### src/rtl/rbm_stream_ctrl.sv
// rtl/rbm_stream_ctrl.sv - CSR-driven stream reader controller with shift pipeline and result FIFO (optional macro: RBM_SATURATE_EN)
module rbm_stream_ctrl #(
    parameter int DATAWIDTH     = 32,
    parameter int ADDRESS_WIDTH = 32,
    parameter int RES_DEPTH     = 8
) (
    input  logic                     clk,
    input  logic                     reset_n,
    input  logic [2:0]               avs_s0_address,
    input  logic                     avs_s0_read,
    input  logic                     avs_s0_write,
    input  logic [ADDRESS_WIDTH-1:0] avs_s0_writedata,
    output logic [ADDRESS_WIDTH-1:0] avs_s0_readdata,
    output logic                     avs_s0_readdatavalid,
    output logic                     coe_control_fixed_location,
    output logic [ADDRESS_WIDTH-1:0] coe_control_read_base,
    output logic [ADDRESS_WIDTH-1:0] coe_control_read_length,
    output logic                     coe_control_go,
    input  logic                     coe_control_done,
    input  logic                     coe_control_early_done,
    input  logic [DATAWIDTH-1:0]     coe_user_buffer_data,
    input  logic                     coe_user_data_available,
    output logic                     coe_user_read_buffer
);

    localparam int PW = $clog2(RES_DEPTH);
    localparam int CW = PW + 1;
    localparam logic [CW:0]   DEPTH_L = (CW+1)'(RES_DEPTH);
    localparam logic [CW-1:0] ONE_C   = CW'(1);
    localparam logic [PW-1:0] ONE_P   = PW'(1);

    localparam logic [2:0] S_IDLE  = 3'd0;
    localparam logic [2:0] S_GO    = 3'd1;
    localparam logic [2:0] S_RUN   = 3'd2;
    localparam logic [2:0] S_DRAIN = 3'd3;
    localparam logic [2:0] S_ABORT = 3'd4;
    localparam logic [2:0] S_DONE  = 3'd5;

    localparam logic [2:0] A_BASE   = 3'd0;
    localparam logic [2:0] A_LENGTH = 3'd1;
    localparam logic [2:0] A_CTRL   = 3'd2;
    localparam logic [2:0] A_STATUS = 3'd3;
    localparam logic [2:0] A_RESULT = 3'd4;
    localparam logic [2:0] A_SHIFT  = 3'd5;

    logic [2:0]               state;
    logic [ADDRESS_WIDTH-1:0] base_reg;
    logic [ADDRESS_WIDTH-1:0] length_reg;
    logic [4:0]               shift_reg;
    logic                     done_flag;
    logic                     underflow_flag;
    logic                     early_flag;
    logic                     rdr_done;

    logic                     v1;
    logic                     v2;
    logic [DATAWIDTH-1:0]     d1;
    logic [DATAWIDTH-1:0]     d2;
    logic [DATAWIDTH-1:0]     shift_out;

    logic [DATAWIDTH-1:0]     mem [RES_DEPTH];
    logic [PW-1:0]            wr_ptr;
    logic [PW-1:0]            rd_ptr;
    logic [CW-1:0]            fifo_count;
    logic [ADDRESS_WIDTH-1:0] head_ext;

    logic                     busy;
    logic                     stream_state;
    logic                     ctrl_wr;
    logic                     start_go;
    logic                     start_xfer;
    logic                     abort_go;
    logic                     clear_ok;
    logic                     res_rd;
    logic                     res_pop;
    logic                     push;
    logic                     flush;
    logic                     capture;
    logic [CW:0]              occ;
    logic [ADDRESS_WIDTH-1:0] status_val;
    logic [ADDRESS_WIDTH-1:0] rd_value;

    assign busy         = (state == S_GO) || (state == S_RUN) || (state == S_DRAIN) || (state == S_ABORT);
    assign stream_state = (state == S_RUN) || (state == S_DRAIN);
    assign ctrl_wr      = avs_s0_write && (avs_s0_address == A_CTRL);
    assign abort_go     = ctrl_wr && avs_s0_writedata[2] &&
                          ((state == S_GO) || (state == S_RUN) || (state == S_DRAIN));
    assign start_go     = ctrl_wr && avs_s0_writedata[0] && ((state == S_IDLE) || (state == S_DONE));
    assign start_xfer   = start_go && (length_reg != '0);
    assign clear_ok     = ctrl_wr && avs_s0_writedata[1] && !busy;
    assign res_rd       = avs_s0_read && (avs_s0_address == A_RESULT);
    assign res_pop      = res_rd && (fifo_count != '0);
    assign flush        = abort_go || start_xfer;
    assign push         = v2 && ((fifo_count < CW'(RES_DEPTH)) || res_pop);

    // Results already queued plus words still in the pipeline must fit in the FIFO.
    assign occ     = {1'b0, fifo_count} + {{CW{1'b0}}, v1} + {{CW{1'b0}}, v2};
    assign capture = stream_state && coe_user_data_available && (occ < DEPTH_L);

    assign coe_user_read_buffer       = capture || ((state == S_ABORT) && coe_user_data_available);
    assign coe_control_go             = (state == S_GO);
    assign coe_control_fixed_location = 1'b0;
    assign coe_control_read_base      = base_reg;
    assign coe_control_read_length    = length_reg;

    generate
        if (DATAWIDTH >= ADDRESS_WIDTH) begin : g_head_trunc
            assign head_ext = mem[rd_ptr][ADDRESS_WIDTH-1:0];
        end else begin : g_head_ext
            assign head_ext = {{(ADDRESS_WIDTH-DATAWIDTH){1'b0}}, mem[rd_ptr]};
        end
    endgenerate

    // Second pipeline stage arithmetic: left shift, wrapping or saturating on lost bits.
    always_comb begin
`ifdef RBM_SATURATE_EN
        logic [DATAWIDTH+31:0] wide;
        wide      = {{32{1'b0}}, d1} << shift_reg;
        shift_out = (|wide[DATAWIDTH+31:DATAWIDTH]) ? '1 : wide[DATAWIDTH-1:0];
`else
        shift_out = d1 << shift_reg;
`endif
    end

    // CSR read mux; status count is reported in bits 15:8.
    always_comb begin
        status_val       = '0;
        status_val[0]    = busy;
        status_val[1]    = done_flag;
        status_val[2]    = (fifo_count == '0);
        status_val[3]    = underflow_flag;
        status_val[4]    = early_flag;
        status_val[15:8] = 8'(fifo_count);
        rd_value         = '0;
        case (avs_s0_address)
            A_BASE:   rd_value = base_reg;
            A_LENGTH: rd_value = length_reg;
            A_STATUS: rd_value = status_val;
            A_RESULT: rd_value = (fifo_count != '0) ? head_ext : '0;
            A_SHIFT:  rd_value = {{(ADDRESS_WIDTH-5){1'b0}}, shift_reg};
            default:  rd_value = '0;
        endcase
    end

    // Read response is registered: data and valid appear one cycle after the strobe.
    always_ff @(posedge clk or negedge reset_n) begin
        if (!reset_n) begin
            avs_s0_readdata      <= '0;
            avs_s0_readdatavalid <= 1'b0;
        end else begin
            avs_s0_readdatavalid <= avs_s0_read;
            if (avs_s0_read) begin
                avs_s0_readdata <= rd_value;
            end
        end
    end

    // Setup registers are frozen while a transfer owns them.
    always_ff @(posedge clk or negedge reset_n) begin
        if (!reset_n) begin
            base_reg   <= '0;
            length_reg <= '0;
            shift_reg  <= '0;
        end else if (avs_s0_write && !busy) begin
            if (avs_s0_address == A_BASE)   base_reg   <= avs_s0_writedata;
            if (avs_s0_address == A_LENGTH) length_reg <= avs_s0_writedata;
            if (avs_s0_address == A_SHIFT)  shift_reg  <= avs_s0_writedata[4:0];
        end
    end

    // Sticky status flags; set events win over a clear in the same cycle.
    always_ff @(posedge clk or negedge reset_n) begin
        if (!reset_n) begin
            done_flag      <= 1'b0;
            underflow_flag <= 1'b0;
            early_flag     <= 1'b0;
            rdr_done       <= 1'b0;
        end else begin
            if (clear_ok) begin
                done_flag      <= 1'b0;
                underflow_flag <= 1'b0;
                early_flag     <= 1'b0;
            end
            if (start_xfer) begin
                done_flag <= 1'b0;
                rdr_done  <= 1'b0;
            end
            if ((start_go && !start_xfer) ||
                ((state == S_DRAIN) && !abort_go && !coe_user_data_available && !v1 && !v2)) begin
                done_flag <= 1'b1;
            end
            if (res_rd && (fifo_count == '0)) underflow_flag <= 1'b1;
            if (busy && coe_control_early_done) early_flag <= 1'b1;
            if (stream_state && coe_control_done) rdr_done <= 1'b1;
        end
    end

    // Transfer sequencing; abort from DRAIN exits at once since the reader already finished.
    always_ff @(posedge clk or negedge reset_n) begin
        if (!reset_n) begin
            state <= S_IDLE;
        end else begin
            case (state)
                S_IDLE, S_DONE: begin
                    if (start_go) state <= start_xfer ? S_GO : S_DONE;
                end
                S_GO: begin
                    state <= abort_go ? S_ABORT : S_RUN;
                end
                S_RUN: begin
                    if (abort_go)              state <= S_ABORT;
                    else if (coe_control_done) state <= S_DRAIN;
                end
                S_DRAIN: begin
                    if (abort_go) state <= S_ABORT;
                    else if (!coe_user_data_available && !v1 && !v2) state <= S_DONE;
                end
                S_ABORT: begin
                    if (coe_control_done || rdr_done) state <= S_IDLE;
                end
                default: state <= S_IDLE;
            endcase
        end
    end

    // Two-stage pipeline: capture the popped word, then shift it.
    always_ff @(posedge clk or negedge reset_n) begin
        if (!reset_n) begin
            v1 <= 1'b0;
            v2 <= 1'b0;
            d1 <= '0;
            d2 <= '0;
        end else if (flush) begin
            v1 <= 1'b0;
            v2 <= 1'b0;
        end else begin
            v1 <= capture;
            v2 <= v1;
            if (capture) d1 <= coe_user_buffer_data;
            if (v1)      d2 <= shift_out;
        end
    end

    // Result FIFO; push and pop together leave the count unchanged.
    always_ff @(posedge clk or negedge reset_n) begin
        if (!reset_n) begin
            wr_ptr     <= '0;
            rd_ptr     <= '0;
            fifo_count <= '0;
            for (int i = 0; i < RES_DEPTH; i++) mem[i] <= '0;
        end else if (flush) begin
            wr_ptr     <= '0;
            rd_ptr     <= '0;
            fifo_count <= '0;
        end else begin
            if (push) begin
                mem[wr_ptr] <= d2;
                wr_ptr      <= wr_ptr + ONE_P;
            end
            if (res_pop) rd_ptr <= rd_ptr + ONE_P;
            if (push && !res_pop)      fifo_count <= fifo_count + ONE_C;
            else if (!push && res_pop) fifo_count <= fifo_count - ONE_C;
        end
    end

endmodule
### config.mk
export PLATFORM = ihp-sg13g2
export DESIGN_NAME = rbm_stream_ctrl
export DESIGN_NICKNAME = d
export VERILOG_FILES = /design/src/rtl/rbm_stream_ctrl.sv
export SDC_FILE = /design/constraint.sdc
export NUM_CORES = 1
export LEC_CHECK = 0
export ABC_AREA = 1
export BUFFER_PORTS_ARGS = -buffer_cell sg13g2_buf_2
export CAP_MARGIN = 20
export CORE_MARGIN = 22
export CORE_UTILIZATION = 41
export DETAILED_ROUTE_END_ITERATION = 10
export GPL_ROUTABILITY_DRIVEN = 0
export GPL_TIMING_DRIVEN = 1
export HOLD_SLACK_MARGIN = 0.02
export PLACE_DENSITY = 0.62
export SLEW_MARGIN = 20
export SYNTH_ARGS = -nofsm -noshare
export SYNTH_HDL_FRONTEND = slang
export SYNTH_SLANG_ARGS = --single-unit
### constraint.sdc
create_clock -name clk -period 1.9 [get_ports clk]
set_input_delay 0.095 -clock clk [delete_from_list [all_inputs] [get_ports clk]]
set_output_delay 0.095 -clock clk [all_outputs]
set_load 0.01 [all_outputs]
==> metrics.md, run 1 <==
| Metric | Value |
|---|---|
| # port buffers | 172 |
| Final wirelength | between 100000 and 150000 um |
| Routed Antenna Nets | 0 |
| Die Area | ~0.14 mm^2 |
| Main combinational cell family by area after synthesis | simple AND/OR/NAND/NOR gates |
| CP Capture Type | flip-flop |
| CP Launch Type | flip-flop |
| HP Start | avs_s0_writedata[0] |
| Top FF cell, synth | dfrbpq_1 |
| Fin. Hold Viols | 0 |
| #FFs+latches synth | 441 |
| Remaining DRCs | 0 |
| Max Cap Violations | 0 |
| Average wire per standard cell | just over 30 um |
| DRT Pass-1 Iters | 5 |
| Syn_nets | ~2.9k |
| Seq/Total Area, Yosys | 0.481 |
| Final #Nets | approximately 3.5k |
| Slew Limit Headroom | 0.782 |
| Post-synthesis compound-gate area fraction | 0.0820 |
| Worst slew pin tran | between 500 and 600 ps |
| HP Class | input port to flip-flop |
| Setup WS pre-CTS | -378 ps |
| Post-Synthesis Cells | about 2.8k |
| RSZ-0062 raised after global routing | true |
| DP HPWL | slightly above 80000 um |
| Max FFs per register | about 260 |
| Netlist Area Pre-Place | 0.0449 mm^2 |
| Mux cell area share after synthesis | 0.00242 |
| Skew-Pair Late Insertion Delay | around 300 ps |
| Final Setup Violations | 1 |
| Leakage power | 3860 nW |
| Syn avg cell area | between 15 and 20 um^2 |
| Period minus WS final | ~1900 ps |
| Routing usage on Metal2 | 0.232 |
| Fin worst setup slack | -2.34 ps |
| Slew Limit Fails | 0 |
| Worst r2r src | coe_control_read_length[17] |
| First-pass GRT wire length | between 150000 and 200000 um |
| I/O pin cnt | 174 |
| Vias in the first global route | between 20k and 25k |
| Post-Route Skew | 8.43 ps |
| Flop2flop setup slack | -2 ps |
| Power Density | 681 mW/mm^2 |
| CTS buffer count | 65 |
| VDD IR-drop max | approximately 17 mV |
| CTS sink cnt | approximately 440 |
| GRT busiest layer | Metal2 |
| Post-synthesis xor/xnor area fraction | 0 |
| Status | finished, violations left |
| GRT Util Overall | 0.0953 |
| Crit path DAT | 2080 ps |
| Core region area | approximately 0.11 mm^2 |
| Antenna violations before repair | 0 |
| FP Rows | 87 |
| Library cells used by synthesis | 33 |
| Hold depth | 3 |
| Number of vias per cell | around 6.3 |
| H-Tree Level Count | 3 |
| Crit share post-route | 1.00 |
| Initial Utilization | 0.413 |
| Fmax | between 500 and 600 MHz |
| Metal4 track demand over resource | 0.00329 |
| Biggest register | mem |
| Gr ovfl total | 0 |
| Min-Delay Endpoint | coe_control_read_length[0] |
| Total power | roughly 36 mW |
| Area Overhead vs Synth | 18.8% |
| Post-synthesis simple-gate area fraction | 0.320 |
| Largest net degree at the start of global routing | 9 |
| CP max FO | 7 |
| Setup CP Type | flip-flop to flip-flop |
| Die Y-Extent | 375 um |
| Layout cell share with drive strength beyond 1 | 0.291 |
| Critical R2R Capture | mem[158] |
| Inserted Diodes | 0 |
| Clk buf depth | 3 |
| CTS tree | done |
| Clk root buf | buf_16 |
| DRT iter0 DRCs | between 1k and 1.5k |
| Critical Path RT | around 2100 ps |
| Metal3 Usage GRT | 0.154 |
| N_taps | 0 |
| Pins over their fanout limit | 0 |
| Vias post-DR | between 20k and 25k |
| Die Wd | 375 um |
| Worst Setup SP | coe_control_read_length[17] |
| Failing checks | setup timing |
| FF-to-FF path depth | 17 |
| CTS clk-pin slew, worst paths | around 20 ps |
| Fillers | approximately 6.2k |
| Ys Warns | 1 |
[power breakdown]
part	total [mW]	switching [mW]	internal [mW]
Sequential	17.4	1.30	16.1
Clock	7.81	2.76	5.05
Combinational	11.1	6.89	4.18
[cells in the mapped netlist (27+ instances only)]
cell type | instances | area [um^2]
nand2_2 | 499 | 5430
nand3_1 | 466 | 4230
dfrbpq_1 | 441 | 21600
nand2_1 | 319 | 2320
o21ai_1 | 187 | 1700
nand2b_1 | 145 | 1320
inv_1 | 143 | 778
buf_1 | 98 | 711
buf_2 | 78 | 708
a22oi_1 | 75 | 814
a21oi_1 | 73 | 662
nor2_1 | 66 | 479
buf_16 | 47 | 2130
a221oi_1 | 27 | 392
[repair_timing]
action / in CTS / in global routing
setup endpoints to repair: 304 / 300
pin swaps: 6 / 9
resized for setup: 14 / 111
setup buffers: 8 / 17
hold buffers: 67 / 0
hold endpoints to repair: 100 / 0
[worst max path at each step]
stage | slack [ps] | depth (start not counted) | to
finish | -2 | 17 | mem[158]
global route | -120 | 17 | mem[138]
floorplan | 470 | 14 | mem[100]
global placement | -170 | 15 | mem[166]
CTS | -9 | 17 | mem[137]
detailed placement | -380 | 15 | mem[150]
[layer usage]
metal / up-vias / routed length [um]
Metal5: - / 82
Metal4: 11 / 3950
Metal3: 570 / 46100
Metal2: 10100 / 55000
Metal1: 10700 / -
[cell families after synthesis]
kind of cell	Yosys count
compound gates	371
buf+inv	408
flops	441
mux	6
other cells	1
simple gates	1552
[cell type report]
cell class                      instances  area [um^2]  area share
Clock buffer                           66         2990      0.0561
Clock inverter                          1         5.44    0.000102
Timing Repair Buffer                  795         9590       0.180
Multi-Input combinational cell       1929        18300       0.342
Sequential cell                       441        21600       0.405
Inverter                              152          882      0.0165
Tie cell                                1         7.26    0.000136
[metrics by stage]
step	TNS, ps	utilization	cells	cell area (um^2)	hold slack [ps]
after global placement	-26490	0.440	3225	47800	260
after global routing	-20330	0.490	3385	53300	44.4
after detailed placement	-33610	0.440	3227	47900	264
after CTS	-32.8	0.479	3368	52100	28.1
final	-2.34	0.490	3385	53300	92.8
after floorplan	0	-	2779	44900	127
[critical path, stage by stage (launching register included)]
cell	delay, ps
dfrbpq_2	190
nor4_2	150
buf_1	110
nand4_1	240
buf_2	150
nor2_2	60
nor2b_2	40
nor2_2	60
buf_8	90
inv_16	30
nor2_2	100
buf_8	120
buf_8	70
nand2_2	60
buf_2	130
buf_8	100
nand2_2	40
nand2_2	40
[placed cells by master (no fill, tap or decap), drive strengths merged]
master	instances
o21ai	187
nor2	76
nand2	818
nand4	4
nor3	17
tielo	1
nand3b	3
buf	794
inv	153
and2	4
nand3	466
and3	3
dfrbpq	441
dlygate4sd3	67
a21oi	75
a221oi	27
nor2b	9
nor4	7
nand2b	145
a22oi	75
a21o	7
mux2	6
(Power assumes the default switching activity.)
==> run 2, diff against run 1 <==
- clock period: 1.9 -> 2.5 ns (I/O delays scaled with it)
==> metrics.md, run 2 (synthesis gave the netlist of run 1 again) <==
| Metric | Value |
|---|---|
| HP Start | avs_s0_writedata[3] |
| Clk root buf | buf_16 |
| Number of vias per cell | 6.29 |
| CP Capture Type | flip-flop |
| I/O pin cnt | 174 |
| Final Setup Violations | 0 |
| GRT Util Overall | 0.0915 |
| Area Overhead vs Synth | 10.9% |
| Status | finished, final reports clean |
| Setup CP Type | flip-flop to flip-flop |
| DRT iter0 DRCs | 933 |
| FP Rows | 87 |
| CTS sink cnt | roughly 440 |
| Initial Utilization | 0.413 |
| Biggest register | mem |
| N_taps | 0 |
| Setup WS pre-CTS | between 200 and 250 ps |
| Leakage power | 4000 nW |
| Fin util | 0.458 |
| Die Wd | between 300 and 400 um |
| Fin worst setup slack | 255 ps |
| Layout cell share with drive strength beyond 1 | 0.257 |
| Fmax | 445 MHz |
| First-pass GRT wire length | around 150000 um |
| Slew Limit Fails | 0 |
| # port buffers | about 170 |
| Period minus WS final | around 2200 ps |
| HP Class | input port to flip-flop |
| Average wire per standard cell | approximately 31 um |
| Die Y-Extent | 375 um |
| Antenna violations before repair | 0 |
| Post-Route Skew | 4.95 ps |
| Inserted Diodes | 0 |
| DP HPWL | ~78000 um |
| Cts hold-fix bufs | 64 |
| Critical Path RT | between 2000 and 3000 ps |
| CTS tree | done |
| Max Cap Violations | 0 |
| CTS clk-pin slew, worst paths | around 30 ps |
| Die Area | between 0.1 and 0.15 mm^2 |
| Worst slew pin tran | between 500 and 600 ps |
| Core region area | 0.109 mm^2 |
| Worst Setup SP | coe_control_read_length[27] |
| RSZ-0062 raised after global routing | false |
| Resized Gates After CTS | 0 |
| CP Launch Type | flip-flop |
| Routed Antenna Nets | 0 |
| Largest net degree at the start of global routing | 9 |
| Remaining DRCs | 0 |
| Number of setup buffers added after CTS | 0 |
| Gr ovfl total | 0 |
| Total power | ~27 mW |
| Vias in the first global route | about 21k |
| Most frequent cells in the layout | 499 x nand2_2, 466 x nand3_1, 441 x dfrbpq_1 |
| CTS buffer count | 65 |
| Slew Limit Headroom | 0.777 |
| CP max FO | 8 |
| Skew-Pair Late Insertion Delay | 290 ps |
| Worst r2r src | coe_control_read_length[27] |
| Commonest non-fill, non-tap cell in the layout | nand2_2 |
| Clk buf depth | 3 |
| H-Tree Level Count | 3 |
| Fin. Hold Viols | 0 |
| Crit path DAT | between 2000 and 2500 ps |
| Pins over their fanout limit | 0 |
| Final wirelength | 100000 um |
| VDD IR-drop max | between 15 and 20 mV |
| Worst Hold Margin | 83.9 ps |
| Vias post-DR | around 20k |
| Setup TNS Final | 0 ps |
| Final #Nets | 3326 |
| Crit share post-route | 0.898 |
| Fillers | between 6k and 7k |
| DRT Pass-1 Iters | 5 |
| Power Density | ~540 mW/mm^2 |
| Max FFs per register | 256 |
[run 2: changes by cell type in the layout (fill, tap and decap cells not counted)]
cell	before	now
buf_8	78	12
buf_16	101	66
buf_2	231	211
nand2_1	301	319
nand2_2	517	499
buf_1	359	352
dfrbpq_1	438	441
dfrbpq_2	3	0
dlygate4sd3_1	67	64
nor4_1	4	7
nor4_2	3	0
buf_4	25	23
nor2_1	65	66
nor2_2	11	10
[run 2: layout make-up]
cell class | instances | area [um^2] | area share
Clock inverter | 1 | 5.44 | 0.000109
Clock buffer | 66 | 2990 | 0.0601
Inverter | 152 | 882 | 0.0177
Multi-Input combinational cell | 1929 | 18200 | 0.365
Sequential cell | 441 | 21600 | 0.434
Tie cell | 1 | 7.26 | 0.000146
Timing Repair Buffer | 662 | 6130 | 0.123
[run 2: worst paths after layout]
path / depth (start not counted) / endpoint / slack [ps]
worst max-delay path: 13 / mem[220] / 260
worst min-delay path: 3 / coe_control_read_length[3] / 80
worst max register to register: 13 / mem[220] / 260
worst min register to register: 2 / mem[88] / 280
max in group asynchronous: 5 / mem[251] / 1500
min in group asynchronous: 2 / coe_control_read_length[0] / 180
[run 2: routing by layer]
metal / track usage / wire length (um)
Metal3: 0.148 / 44400
Metal4: 0.00114 / 2780
Metal5: 0 / 22
Metal2: 0.224 / 52900
[run 2: critical path: stages (launching register included)]
cell and delay, ps:
dfrbpq_1 200, nor4_1 300, nand4_1 290, buf_1 130, nor2_1 90, nor2b_2 60, nor2_2 190, inv_16 60
nor2_2 120, buf_8 130, nand2_2 170, buf_1 280, nand2_2 70, nand2_2 50
[run 2: power breakdown]
part	switching, mW	total, mW	internal, mW
Clock	2.08	5.92	3.84
Sequential	0.987	13.2	12.3
Combinational	5.03	7.83	2.81
[run 2: metrics by stage]
| stage | area [um^2] | cells |
|---|---|---|
| global route | 49800 | 3252 |
| CTS | 49800 | 3252 |
| global placement | 45700 | 3121 |
| finish | 49800 | 3252 |
| detailed placement | 45700 | 3121 |
| floorplan | 44900 | 2779 |
==> run 3, diff against run 2 <==
- SETUP_SLACK_MARGIN: not set -> 0.4
==> metrics.md, run 3 (synthesis gave the netlist of run 1 again) <==
| Metric | Value |
|---|---|
| N_taps | 0 |
| Crit path DAT | 2130 ps |
| Skew-Pair Late Insertion Delay | between 200 and 300 ps |
| DP HPWL | 78300 um |
| Worst slew pin tran | roughly 560 ps |
| Hold depth | 3 |
| Clk buf depth | 3 |
| DRT iter0 DRCs | 920 |
| Metal4 wire length | approximately 2500 um |
| First-pass GRT wire length | 154000 um |
| Max FFs per register | approximately 260 |
| CTS clk-pin slew, worst paths | roughly 30 ps |
| Slew Limit Fails | 0 |
| Die Area | approximately 0.14 mm^2 |
| Critical Path RT | 2680 ps |
| Leakage power | between 3000 and 4000 nW |
| DRT Metal2 WL | 53500 um |
| Antenna violations before repair | 0 |
| Core region area | between 0.1 and 0.15 mm^2 |
| CTS tree | done |
| Remaining DRCs | 0 |
| # port buffers | between 150 and 200 |
| Setup TNS Final | 0 ps |
| Worst Setup SP | coe_control_read_length[31] |
| Highest metal layer with signal wires | Metal5 |
| Period minus WS final | between 1500 and 2000 ps |
| DRT Pass-1 Iters | 5 |
| Area Overhead vs Synth | 12.4% |
| Die Wd | 375 um |
| Clk root buf | buf_16 |
| Final wirelength | about 100000 um |
| Fin. Hold Viols | 0 |
| Routed Antenna Nets | 0 |
| H-Tree Level Count | 3 |
| CP Capture Type | flip-flop |
| Max Cap Violations | 0 |
| Setup CP Type | flip-flop to flip-flop |
| Metal3 WL | ~45000 um |
| Vias in the first global route | between 20k and 25k |
| Min-Delay Endpoint | coe_control_read_length[3] |
| Slew Limit Headroom | 0.777 |
| Power Density | approximately 540 mW/mm^2 |
| Fillers | ~6.4k |
| HP Start | avs_s0_writedata[3] |
| FP Rows | a little under 90 |
| Largest net degree at the start of global routing | 9 |
| Initial Utilization | 0.413 |
| Biggest register | mem |
| Crit share post-route | 0.779 |
| Vias post-DR | 20.5k |
| CP Launch Type | flip-flop |
| Worst r2r src | coe_control_read_length[31] |
| Layout cell share with drive strength beyond 1 | 0.268 |
| Most frequent cells in the layout | 503 x nand2_2, 466 x nand3_1, 438 x dfrbpq_1 |
| Status | finished, final reports clean |
| Commonest non-fill, non-tap cell in the layout | nand2_2 |
| CTS buffer count | 65 |
| Number of vias per cell | between 6 and 7 |
| CP max FO | 7 |
| Average wire per standard cell | a little over 30 um |
| Final Setup Violations | 0 |
| Pins over their fanout limit | 0 |
| Critical R2R Capture | mem[220] |
| Post-Route Skew | ~5.7 ps |
| Inserted Diodes | 0 |
| RSZ-0062 raised after global routing | true |
| VDD IR-drop max | around 18 mV |
| Fmax | just over 500 MHz |
| Worst Hold Margin | 82.8 ps |
| GRT Util Overall | 0.0917 |
| CTS sink cnt | 441 |
| Final #Nets | 3350 |
| FF-to-FF path depth | 16 |
| I/O pin cnt | 174 |
| Die Y-Extent | between 300 and 400 um |
| Flop2flop setup slack | 550 ps |
| Gr ovfl total | 0 |
| HP Class | input port to flip-flop |
==> run 3: changes by cell type in the layout (fill, tap and decap cells not counted), moves of 2 or more <==
| cell | before | now |
|---|---|---|
| buf_4 | 23 | 35 |
| nand2_1 | 319 | 315 |
| nor2_1 | 66 | 64 |
| dfrbpq_1 | 441 | 438 |
| buf_1 | 352 | 347 |
| nor4_2 | 0 | 4 |
| buf_8 | 12 | 24 |
| buf_16 | 66 | 70 |
| nand2_2 | 499 | 503 |
| nor2_2 | 10 | 12 |
| nor4_1 | 7 | 3 |
| dfrbpq_2 | 0 | 3 |
==> run 3: where the power goes <==
| group | internal, mW | switching (mW) | total, mW |
|---|---|---|---|
| logic | 2.86 | 5.06 | 7.92 |
| clock network | 3.84 | 2.08 | 5.92 |
| registers | 12.3 | 0.993 | 13.3 |
| total | 19.0 | 8.13 | 27.1 |
==> run 3: worst max-delay path, cell delays in order, from the launching register on <==
cell	delay (ps)
dfrbpq_1	220
nor4_2	200
nand4_1	230
buf_2	150
nor2_2	70
nor2b_2	50
nor2_2	60
buf_8	90
inv_16	30
nor2_2	120
buf_8	140
buf_1	90
nand2_2	60
buf_8	100
buf_4	130
nand2_2	40
nand2_2	40
==> run 3: final cells by class <==
class                   count  area (um^2)  share of cell area
flip-flops and latches    441        21600               0.428
multi-input cells        1929        18200               0.361
clock buffers              66         2990              0.0593
repair buffers            686         6740               0.134
inverters                 152          882              0.0175
tie cells                   1         7.26            0.000144
clock inverters             1         5.44            0.000108
==> run 3: per-layer routing <==
metal,up-vias,track usage
Metal1,10500,-
Metal2,9640,0.225
Metal3,410,0.148
Metal4,7,0.00114
Metal5,-,0
==> run 3: worst max-delay path by stage <==
stage | endpoint | slack [ps]
detailed placement | mem[220] | 230
global route | mem[155] | 360
floorplan | mem[100] | 1070
global placement | mem[220] | 210
finish | mem[220] | 550
CTS | mem[137] | 410
==> run 3: repair_timing <==
action / 4_1_cts / 5_1_grt
pin swaps: 2 / 5
resized for setup: 5 / 72
setup endpoints to repair: 253 / 263
setup buffers: 4 / 20
hold buffers: 64 / 0
endpoints found under the hold margin: 91 / 0
==> run 3: per-stage QoR <==
| stage | instance area (um^2) | power, mW | setup slack [ps] | cells | utilization |
|---|---|---|---|---|---|
| 5_1_grt | 50500 | 28.4 | 361 | 3276 | 0.464 |
| 2_1_floorplan | 44900 | 18.3 | 1070 | 2779 | - |
| 6_report | 50500 | 27.1 | 552 | 3276 | 0.464 |
| 3_3_place_gp | 45700 | 20.9 | 206 | 3121 | 0.421 |
| 4_1_cts | 49900 | 27.0 | 410 | 3256 | 0.459 |
| 3_5_place_dp | 45700 | 21.1 | 235 | 3121 | 0.421 |
